===== config.mk =====
export PLATFORM = ihp-sg13g2
export DESIGN_NAME = xbar_alloc_flat
export DESIGN_NICKNAME = d
export VERILOG_FILES = /design/src/rtl/xbar_alloc_pkg.sv /design/src/rtl/xbar_alloc_if.sv /design/src/rtl/xbar_alloc_free_pick.sv /design/src/rtl/xbar_alloc.sv /design/src/flat_wrapper.sv
export SDC_FILE = /design/constraint.sdc
export NUM_CORES = 1
export LEC_CHECK = 0
export BUFFER_PORTS_ARGS = -buffer_cell sg13g2_buf_4
export CAP_MARGIN = 30
export CORE_UTILIZATION = 40
export CTS_CLUSTER_DIAMETER = 120
export DETAILED_ROUTE_END_ITERATION = 8
export GPL_TIMING_DRIVEN = 0
export PLACE_DENSITY = 0.69
export SYNTH_ARGS = -nofsm -noshare
export SYNTH_HDL_FRONTEND = slang
export SYNTH_SLANG_ARGS = --single-unit

===== constraint.sdc =====
create_clock -name clk -period 3.7 [get_ports clk]
set_input_delay 0.185 -clock clk [delete_from_list [all_inputs] [get_ports clk]]
set_output_delay 0.185 -clock clk [all_outputs]
set_load 0.01 [all_outputs]

===== src/rtl/xbar_alloc_pkg.sv =====
// xbar_alloc_pkg: constants and types shared by the switch allocator files.
//   NPORTS     - router port count (fixed at 5)
//   LOCAL_PORT - ejection/injection port, never used as a deflection target
//   CTL_IDLE   - crossbar select code for an unassigned output
//   PORT_W     - width of a port index / select code
package xbar_alloc_pkg;
    localparam int NPORTS = 5;
    localparam int LOCAL_PORT = 4;
    localparam int PORT_W = 3;
    typedef logic [PORT_W-1:0] port_t;
    localparam port_t CTL_IDLE = 3'd7;
endpackage


===== src/rtl/xbar_alloc_if.sv =====
// xbar_alloc_if: request/select bundle between the router pipeline and the allocator.
//   req_valid, req_port0..4       - routed flit requests (master -> slave)
//   ctl0..4, out_valid            - registered crossbar selects (slave -> master)
//   grant, deflect, stall         - registered per-input outcome (slave -> master)
interface xbar_alloc_if;
    import xbar_alloc_pkg::*;
    logic [NPORTS-1:0] req_valid;
    port_t req_port0, req_port1, req_port2, req_port3, req_port4;
    port_t ctl0, ctl1, ctl2, ctl3, ctl4;
    logic [NPORTS-1:0] out_valid, grant, deflect, stall;
    modport master (
        output req_valid, req_port0, req_port1, req_port2, req_port3, req_port4,
        input ctl0, ctl1, ctl2, ctl3, ctl4, out_valid, grant, deflect, stall
    );
    modport slave (
        input req_valid, req_port0, req_port1, req_port2, req_port3, req_port4,
        output ctl0, ctl1, ctl2, ctl3, ctl4, out_valid, grant, deflect, stall
    );
endinterface


===== src/rtl/xbar_alloc_free_pick.sv =====
// xbar_alloc_free_pick: lowest-index free output finder.
//   free          - mask of outputs still unassigned
//   only_nonlocal - exclude LOCAL_PORT from the search
//   found, idx    - a free output exists / its index
module xbar_alloc_free_pick
    import xbar_alloc_pkg::*;
(
    input  logic [NPORTS-1:0] free,
    input  logic              only_nonlocal,
    output logic              found,
    output port_t             idx
);
    logic [NPORTS-1:0] eff;
    always_comb begin
        eff = only_nonlocal ? free & ~(NPORTS'(1) << LOCAL_PORT) : free;
        found = |eff;
        idx = eff[0] ? 3'd0 : eff[1] ? 3'd1 : eff[2] ? 3'd2 : eff[3] ? 3'd3 : 3'd4;
    end
endmodule


===== src/rtl/xbar_alloc.sv =====
// xbar_alloc: 5x5 crossbar switch allocator with rotating priority and deflection.
//   clk, rst - clock and asynchronous active-high reset
//   bus      - slave side of xbar_alloc_if: requests in, registered selects and
//              grant/deflect/stall status out, one cycle after the request
module xbar_alloc
    import xbar_alloc_pkg::*;
(
    input logic        clk,
    input logic        rst,
    xbar_alloc_if.slave bus
);
    port_t prio;
    port_t rp [NPORTS];
    port_t svc [NPORTS];
    logic [NPORTS-1:0] taken, won, dfl, ov_n, s_n;
    logic [NPORTS-1:0] ok_v;
    port_t sidx [NPORTS];
    port_t ctl_n [NPORTS];
    port_t ctl_q [NPORTS];
    logic [NPORTS-1:0] ov_q, g_q, d_q, s_q;

    assign rp[0] = bus.req_port0;
    assign rp[1] = bus.req_port1;
    assign rp[2] = bus.req_port2;
    assign rp[3] = bus.req_port3;
    assign rp[4] = bus.req_port4;

    // svc[k] is the input served k-th this cycle: (prio + k) mod 5
    genvar k;
    for (k = 0; k < NPORTS; k++) begin : g_svc
        logic [3:0] sum;
        assign sum = {1'b0, prio} + 4'(k);
        assign svc[k] = sum >= 4'(NPORTS) ? port_t'(sum - 4'(NPORTS)) : port_t'(sum);
    end

    // Productive phase: each valid input claims its desired output if still free
    always_comb begin
        taken = '0;
        won = '0;
        for (int i = 0; i < NPORTS; i++) begin
            if (bus.req_valid[svc[i]] && rp[svc[i]] < port_t'(NPORTS) && !taken[rp[svc[i]]]) begin
                taken[rp[svc[i]]] = 1'b1;
                won[svc[i]] = 1'b1;
            end
        end
    end

    // Deflection phase: a chain of pickers in service order, each stage seeing the
    // free mask left by the stages before it. Separate per-stage nets keep the chain
    // free of self-referencing vectors.
    for (k = 0; k < NPORTS; k++) begin : g_dfl
        logic [NPORTS-1:0] m_in, m_out;
        logic need, fnd;
        port_t idx;
        if (k == 0) begin : g_first
            assign m_in = ~taken;
        end else begin : g_next
            assign m_in = g_dfl[k-1].m_out;
        end
        assign need = bus.req_valid[svc[k]] & ~won[svc[k]];
        xbar_alloc_free_pick u_pick (
            .free(m_in),
            .only_nonlocal(1'b1),
            .found(fnd),
            .idx(idx)
        );
        assign m_out = need & fnd ? m_in & ~(NPORTS'(1) << idx) : m_in;
        assign ok_v[k] = need & fnd;
        assign sidx[k] = idx;
    end

    always_comb begin
        dfl = '0;
        ov_n = '0;
        for (int j = 0; j < NPORTS; j++) ctl_n[j] = CTL_IDLE;
        for (int i = 0; i < NPORTS; i++) begin
            if (won[svc[i]]) begin
                ctl_n[rp[svc[i]]] = svc[i];
                ov_n[rp[svc[i]]] = 1'b1;
            end
            if (ok_v[i]) begin
                ctl_n[sidx[i]] = svc[i];
                ov_n[sidx[i]] = 1'b1;
                dfl[svc[i]] = 1'b1;
            end
        end
        s_n = bus.req_valid & ~won & ~dfl;
    end

    always_ff @(posedge clk or posedge rst) begin
        if (rst) begin
            prio <= '0;
            ctl_q <= '{default: CTL_IDLE};
            ov_q <= '0;
            g_q <= '0;
            d_q <= '0;
            s_q <= '0;
        end else begin
            if (|bus.req_valid) prio <= prio == port_t'(NPORTS - 1) ? '0 : prio + 1'b1;
            ctl_q <= ctl_n;
            ov_q <= ov_n;
            g_q <= won;
            d_q <= dfl;
            s_q <= s_n;
        end
    end

    assign bus.ctl0 = ctl_q[0];
    assign bus.ctl1 = ctl_q[1];
    assign bus.ctl2 = ctl_q[2];
    assign bus.ctl3 = ctl_q[3];
    assign bus.ctl4 = ctl_q[4];
    assign bus.out_valid = ov_q;
    assign bus.grant = g_q;
    assign bus.deflect = d_q;
    assign bus.stall = s_q;
endmodule


===== src/flat_wrapper.sv =====
// flat-port wrapper written by rule: the top's interface ports become plain ports
module xbar_alloc_flat import xbar_alloc_pkg::*;
  (clk, rst, bus_req_valid, bus_req_port0, bus_req_port1, bus_req_port2, bus_req_port3, bus_req_port4, bus_ctl0, bus_ctl1, bus_ctl2, bus_ctl3, bus_ctl4, bus_out_valid, bus_grant, bus_deflect, bus_stall);
  xbar_alloc_if bus_i ();
  input logic clk;
  input logic rst;
  input wire logic [$bits(bus_i.req_valid)-1:0] bus_req_valid;
  input wire logic [$bits(bus_i.req_port0)-1:0] bus_req_port0;
  input wire logic [$bits(bus_i.req_port1)-1:0] bus_req_port1;
  input wire logic [$bits(bus_i.req_port2)-1:0] bus_req_port2;
  input wire logic [$bits(bus_i.req_port3)-1:0] bus_req_port3;
  input wire logic [$bits(bus_i.req_port4)-1:0] bus_req_port4;
  output wire logic [$bits(bus_i.ctl0)-1:0] bus_ctl0;
  output wire logic [$bits(bus_i.ctl1)-1:0] bus_ctl1;
  output wire logic [$bits(bus_i.ctl2)-1:0] bus_ctl2;
  output wire logic [$bits(bus_i.ctl3)-1:0] bus_ctl3;
  output wire logic [$bits(bus_i.ctl4)-1:0] bus_ctl4;
  output wire logic [$bits(bus_i.out_valid)-1:0] bus_out_valid;
  output wire logic [$bits(bus_i.grant)-1:0] bus_grant;
  output wire logic [$bits(bus_i.deflect)-1:0] bus_deflect;
  output wire logic [$bits(bus_i.stall)-1:0] bus_stall;
  assign bus_i.req_valid = bus_req_valid;
  assign bus_i.req_port0 = bus_req_port0;
  assign bus_i.req_port1 = bus_req_port1;
  assign bus_i.req_port2 = bus_req_port2;
  assign bus_i.req_port3 = bus_req_port3;
  assign bus_i.req_port4 = bus_req_port4;
  assign bus_ctl0 = bus_i.ctl0;
  assign bus_ctl1 = bus_i.ctl1;
  assign bus_ctl2 = bus_i.ctl2;
  assign bus_ctl3 = bus_i.ctl3;
  assign bus_ctl4 = bus_i.ctl4;
  assign bus_out_valid = bus_i.out_valid;
  assign bus_grant = bus_i.grant;
  assign bus_deflect = bus_i.deflect;
  assign bus_stall = bus_i.stall;
  xbar_alloc u_core (.clk(clk), .rst(rst), .bus(bus_i));
endmodule

==> metrics, run 1 <==
Clock Sink Count=38; global-route wire length before repair=48.4 mm; crit-path max FO=8; max_cap viols=0; final-report max-slew violation count=0; Syn Std Cell Area=10400 um2; Detail Route Metal3 WL=15.0 mm; max-fanout violation count=0; R2R Path End=u_core.bus.deflect[1]; ant diodes=0; setup TNS=0 ns; later-pin clock latency in the skew report=0.17 ns; TritonCTS Buffers=9; Rows=42; ANT nets after route=0; DR vias/cell=7.08; uppermost layer routed=Metal5; hold worst-path end=u_core.bus.stall[4]; Initial DRC Count=715; DRC=0; fin crit share=96.7%; Nets=1109; outcome=complete, no violations; cell with the most instances on the worst path=buf_8; Hold Vio Cnt, Final=0; Root Buffer=buf_8; hold path startpoint=bus_req_valid[4]; Critical Path RT=3.75 ns; measured slew at the worst slew-check pin=0.449 ns; reg2reg setup slack=0.12 ns; # fillers=1620; vias=7691; Synth Register Bits=38; Final setup viols=0; Min-Delay Path Class=in2reg; largest net degree at the start of global routing=9; initial antenna violation count=0; GP Congestion=0.544; Starting Density=40.8%; synth-to-layout area growth=22.5%; 1st-pass router iterations=5; reg2reg path depth=28; IO Count=57; hold_ws=0.308 ns; GRT Resource Usage Total=10.8%; reg2reg start=u_core.prio[1]; DP HPWL=25.5 mm; min Tclk post-route=3.58 ns; global route total overflow=0; H-tree depth=3; share of cells above drive strength 1=17.6%; Critical Path AT=3.63 ns; Setup CP Type=reg2reg; crit start category=flip-flop; Die Wd=196 um; Mapped Nets=914; Avg Cell Area, Syn=11.7 um2; n_taps=0; clk buf depth=2; DIE AREA=38500 um2; vias in the first global route=7042; pre-CTS WS=-0.816 ns; Relative slew margins=82.1%; Metal4 Wirelength=3.54 mm; hold path depth=2; Worst-path clk slew=0.03 ns; slowest stage delay, CP=0.22 ns; kind of end point of the critical path=flip-flop; sequential element share of the synthesized area=17.9%; Yosys cell types=37; worst setup margin=0.123 ns; Synthesis Warnings=1; CTS Hold Bufs=0; PortBufs=47; Synth Instances=892; Setup Skew=0.00445 ns; core area=25500 um2; CTS tree=built; Max Fclk=280 MHz; die outline height=196 um; worst-path cell with the longest stage delay=dfrbpq_2; WL final=32.9 mm; WL Metal2=14.2 mm; routed len/inst=30.3 um
==> cells in the final DEF (no fill, tap or decap), types with 6 or more instances in the layout <==
| cell type | n |
|---|---|
| a221oi_1 | 41 |
| nor2_1 | 70 |
| nand2_1 | 89 |
| a21oi_1 | 59 |
| buf_4 | 64 |
| mux2_1 | 50 |
| nand3_1 | 28 |
| nor2b_1 | 15 |
| buf_1 | 158 |
| inv_1 | 43 |
| nor2b_2 | 6 |
| and2_1 | 31 |
| nand2_2 | 9 |
| nor3_1 | 29 |
| or3_1 | 8 |
| nand2b_1 | 22 |
| nor3_2 | 11 |
| buf_8 | 21 |
| or2_1 | 17 |
| nand3b_1 | 6 |
| and3_1 | 11 |
| nor2_2 | 12 |
| dfrbpq_1 | 35 |
| o21ai_1 | 84 |
| xnor2_1 | 6 |
| a21oi_2 | 8 |
| a21o_1 | 30 |
| buf_2 | 45 |
| a22oi_1 | 33 |
| nand4_1 | 13 |
==> Yosys cell counts <==
cell type / number / area [um2]
buf_8: 3 / 70.8
or3_1: 8 / 102
a21o_1: 32 / 406
buf_4: 8 / 116
inv_1: 41 / 223
nor3_2: 3 / 49.0
mux4_1: 2 / 76.2
nor2_2: 5 / 54.4
inv_2: 1 / 7.26
nor3_1: 37 / 336
or2_1: 17 / 154
o21ai_1: 84 / 762
and3_1: 11 / 140
and2_1: 32 / 290
nand3b_1: 6 / 76.2
nand2b_1: 24 / 218
mux2_1: 50 / 907
nor2b_1: 21 / 191
a221oi_1: 41 / 595
nor4_1: 6 / 65.3
a21oi_1: 62 / 562
nand2_1: 96 / 697
a22oi_1: 33 / 358
dfrbpq_1: 38 / 1860
buf_2: 16 / 145
or4_1: 5 / 72.6
buf_1: 68 / 494
xor2_1: 1 / 14.5
nor2_1: 77 / 559
nand3_1: 28 / 254
and4_1: 5 / 72.6
a21oi_2: 5 / 72.6
nor4_2: 3 / 65.3
nand4_1: 13 / 142
nand2_2: 2 / 21.8
buf_16: 2 / 90.7
xnor2_1: 6 / 87.1
==> sequential cells by signal, indices dropped and copies added, names as in the netlist <==
name / flops
u_core.prio: 3
u_core.bus.stall: 5
u_core.bus.ctl4: 3
u_core.bus.ctl0: 3
u_core.bus.grant: 5
u_core.bus.ctl2: 3
u_core.bus.out_valid: 5
u_core.bus.ctl1: 3
u_core.bus.ctl3: 3
u_core.bus.deflect: 5
==> worst max-delay path by stage <==
| stage | startpoint | to | slack, ns | cells past startpoint |
|---|---|---|---|---|
| after floorplan | u_core.prio[0] | u_core.bus.ctl0[1] | 0.60 | 22 |
| after global placement | u_core.prio[2] | u_core.bus.ctl0[1] | -0.13 | 23 |
| after detailed placement | u_core.prio[1] | u_core.bus.ctl0[1] | -0.82 | 27 |
| after CTS | u_core.prio[1] | u_core.bus.ctl3[1] | 0.001 | 28 |
| after global routing | u_core.prio[0] | u_core.bus.deflect[2] | -0.07 | 28 |
| final | u_core.prio[1] | u_core.bus.deflect[1] | 0.12 | 28 |
==> layer usage <==
metal / vias to the layer above / global-route usage [%]
Metal1: 3571 / -
Metal2: 3553 / 25.4
Metal3: 540 / 18.1
Metal4: 27 / 0.553
Metal5: - / 0
==> through the flow <==
stage | utilization, % | area (um2) | instances
floorplan | - | 10400 | 892
global placement | 43.4 | 11100 | 939
detailed placement | 44.8 | 11400 | 987
CTS | 47.6 | 12200 | 1044
global route | 50.0 | 12800 | 1087
finish | 50.0 | 12800 | 1087
==> logic make-up (layout without fill, tap and decap cells) <==
| kind of cell | after synthesis | in the layout | share of synthesized area, % |
|---|---|---|---|
| compound gates | 257 | 257 | 26.5 |
| xor+xnor | 7 | 7 | 0.976 |
| buf+inv | 139 | 334 | 11.0 |
| flops | 38 | 38 | 17.9 |
| mux | 52 | 52 | 9.45 |
| simple gates | 399 | 399 | 34.2 |
==> critical path: cells and delay by family, from the launching register on <==
family / cells / cell delay (ns)
muxes: 2 / 0.28
buffers and inverters: 14 / 1.45
and+or+nand+nor: 8 / 0.79
DFF: 1 / 0.22
AOI/OAI and AO/OA: 4 / 0.72
==> layout make-up <==
class	count	area (um2)	share of cell area [%]
buffer	90	887	6.96
clock inverter	2	10.9	0.0854
multi-input combinational	715	7580	59.4
timing repair buffer	191	1970	15.5
clock buffer	9	212	1.66
inverter	42	230	1.81
sequential	38	1870	14.6
==> timing repair <==
action | 4_1_cts | 5_1_grt
setup buffers | 49 | 50
pin swaps | 27 | 40
resized for setup | 40 | 56
endpoints found under the setup margin | 35 | 25
Power of run 1 is not shown: default switching activity piles up to over one toggle a cycle in this logic, so the estimate is an artifact.
==> inputs of run 2 (changes only) <==
- CTS_BUF_LIST: not set -> sg13g2_buf_16
- CTS_CLUSTER_SIZE: not set -> 4
- clock period: 3.7 -> 4 ns (I/O delays scaled with it)
==> run 2 against run 1 <==
Effect of this change:
- worst hold slack gained 0.031 ns
- critical endpoint is now u_core.bus.deflect[0]
- highest routed layer unchanged
- global-route usage shrank 0.23 points
- sequential share of layout area grew 0.39 points
- first-iteration DRC count shrank 12%
- worst setup slack gained 0.062 ns
- non-clock buffer count shrank 40
- final cell count shrank 3.7%
- clock-buffer cell count is the same
- sequential cell count is the same
- final area shrank 2.8%
==> metrics, run 2 (synthesized netlist as in run 1, its figures left out) <==
outcome=complete, no violations; Rows=42; clk buf depth=2; vias in the first global route=6886; commonest non-fill, non-tap cell in the layout=buf_1; Setup Skew=0.00404 ns; Min-Delay Path Class=in2reg; DP HPWL=25.5 mm; CTS Hold Bufs=0; IO Count=57; final-report max-slew violation count=0; global-route wire length before repair=47.3 mm; slowest stage delay, CP=0.20 ns; Starting Density=40.8%; die outline height=196 um; max-fanout violation count=0; Initial DRC Count=631; kind of end point of the critical path=flip-flop; Relative slew margins=81.5%; Hold Vio Cnt, Final=0; Critical Path AT=3.86 ns; Critical Path RT=4.05 ns; most frequent cells in the layout=buf_1, nand2_1, o21ai_1; H-tree depth=3; n_taps=0; crit start category=flip-flop; min Tclk post-route=3.81 ns; later-pin clock latency in the skew report=0.16 ns; fin crit share=95.4%; Setup CP Type=reg2reg; measured slew at the worst slew-check pin=0.465 ns; 1st-pass router iterations=5; synth-to-layout area growth=19.1%; crit-path max FO=8; ANT nets after route=0; routed len/inst=30.4 um; DR vias/cell=7.10; GP Congestion=0.544; fin cells=1047; core area=25500 um2; share of cells above drive strength 1=14.3%; cell family with most CP delay=buffers and inverters; DRC=0; largest net degree at the start of global routing=9; GRT Resource Usage Total=10.6%; worst-path cell with the longest stage delay=dfrbpq_1; WL final=31.8 mm; DIE AREA=38500 um2; ant diodes=0; global route total overflow=0; Die Wd=196 um; Final setup viols=0; placed cell count=987; initial antenna violation count=0; design area=12400 um2; Max Fclk=262 MHz; Buf/Inv on CP=16; hold_ws=0.340 ns; TritonCTS Buffers=9; Clock Sink Count=38; post-placement cell area=11400 um2; max_cap viols=0; Root Buffer=buf_16; Worst-path clk slew=0.02 ns; Nets=1069; CTS tree=built; vias=7429; PortBufs=47; cell with the most instances on the worst path=buf_2
run 2: cell types whose count changed in the layout (fill, tap and decap cells not counted), moves of 5 or more:
cell / change
buf_1: -19
buf_8: -17
buf_2: -11
buf_16: +9
nand2_1: +5
nand2_2: -5
nor3_1: +5
nor3_2: -5
run 2: path summary, 6_finish.rpt:
check / startpoint / end / slack (ns) / depth (start not counted)
setup / recovery: u_core.prio[0] / u_core.bus.deflect[0] / 0.19 / 29
hold / removal: bus_req_valid[4] / u_core.bus.stall[4] / 0.34 / 2
setup reg to reg: u_core.prio[0] / u_core.bus.deflect[0] / 0.19 / 29
hold reg to reg: u_core.prio[2] / u_core.bus.ctl4[2] / 0.68 / 4
max in group asynchronous: rst / u_core.bus.stall[0] / 3.05 / 5
min in group asynchronous: rst / u_core.bus.stall[4] / 0.42 / 3
run 2: what timing repair did:
action / in CTS / in global routing
cloned: 0 / 0
setup buffers: 7 / 44
gates resized for setup: 18 / 27
endpoints found under the hold margin: 0 / 0
pin swaps: 10 / 22
endpoints found under the setup margin: 31 / 24
run 2: per-stage QoR:
stage / util, % / setup TNS [ns] / worst slack (ns)
2_1_floorplan: - / 0 / 0.904
3_3_place_gp: 43.4 / 0 / 0.174
3_5_place_dp: 44.8 / -8.97 / -0.516
4_1_cts: 46.9 / 0 / 0.0101
5_1_grt: 48.6 / -0.124 / -0.0252
6_report: 48.6 / 0 / 0.186
run 2: layer usage:
metal / global-route usage (%) / routed length, um / vias to the layer above
Metal5: 0 / 184 / -
Metal2: 24.5 / 13200 / 3425
Metal1: - / - / 3485
Metal3: 17.9 / 14800 / 499
Metal4: 0.634 / 3650 / 20
run 2: final cells by class:
type / count / area (um2)
Multi-Input combinational cell: 715 / 7480
Clock inverter: 2 / 10.9
Buffer: 95 / 911
Sequential cell: 38 / 1860
Fill cell: 1632 / 13100
Inverter: 42 / 230
Timing Repair Buffer: 146 / 1490
Clock buffer: 9 / 408
Power of run 2 is left out for the same reason.
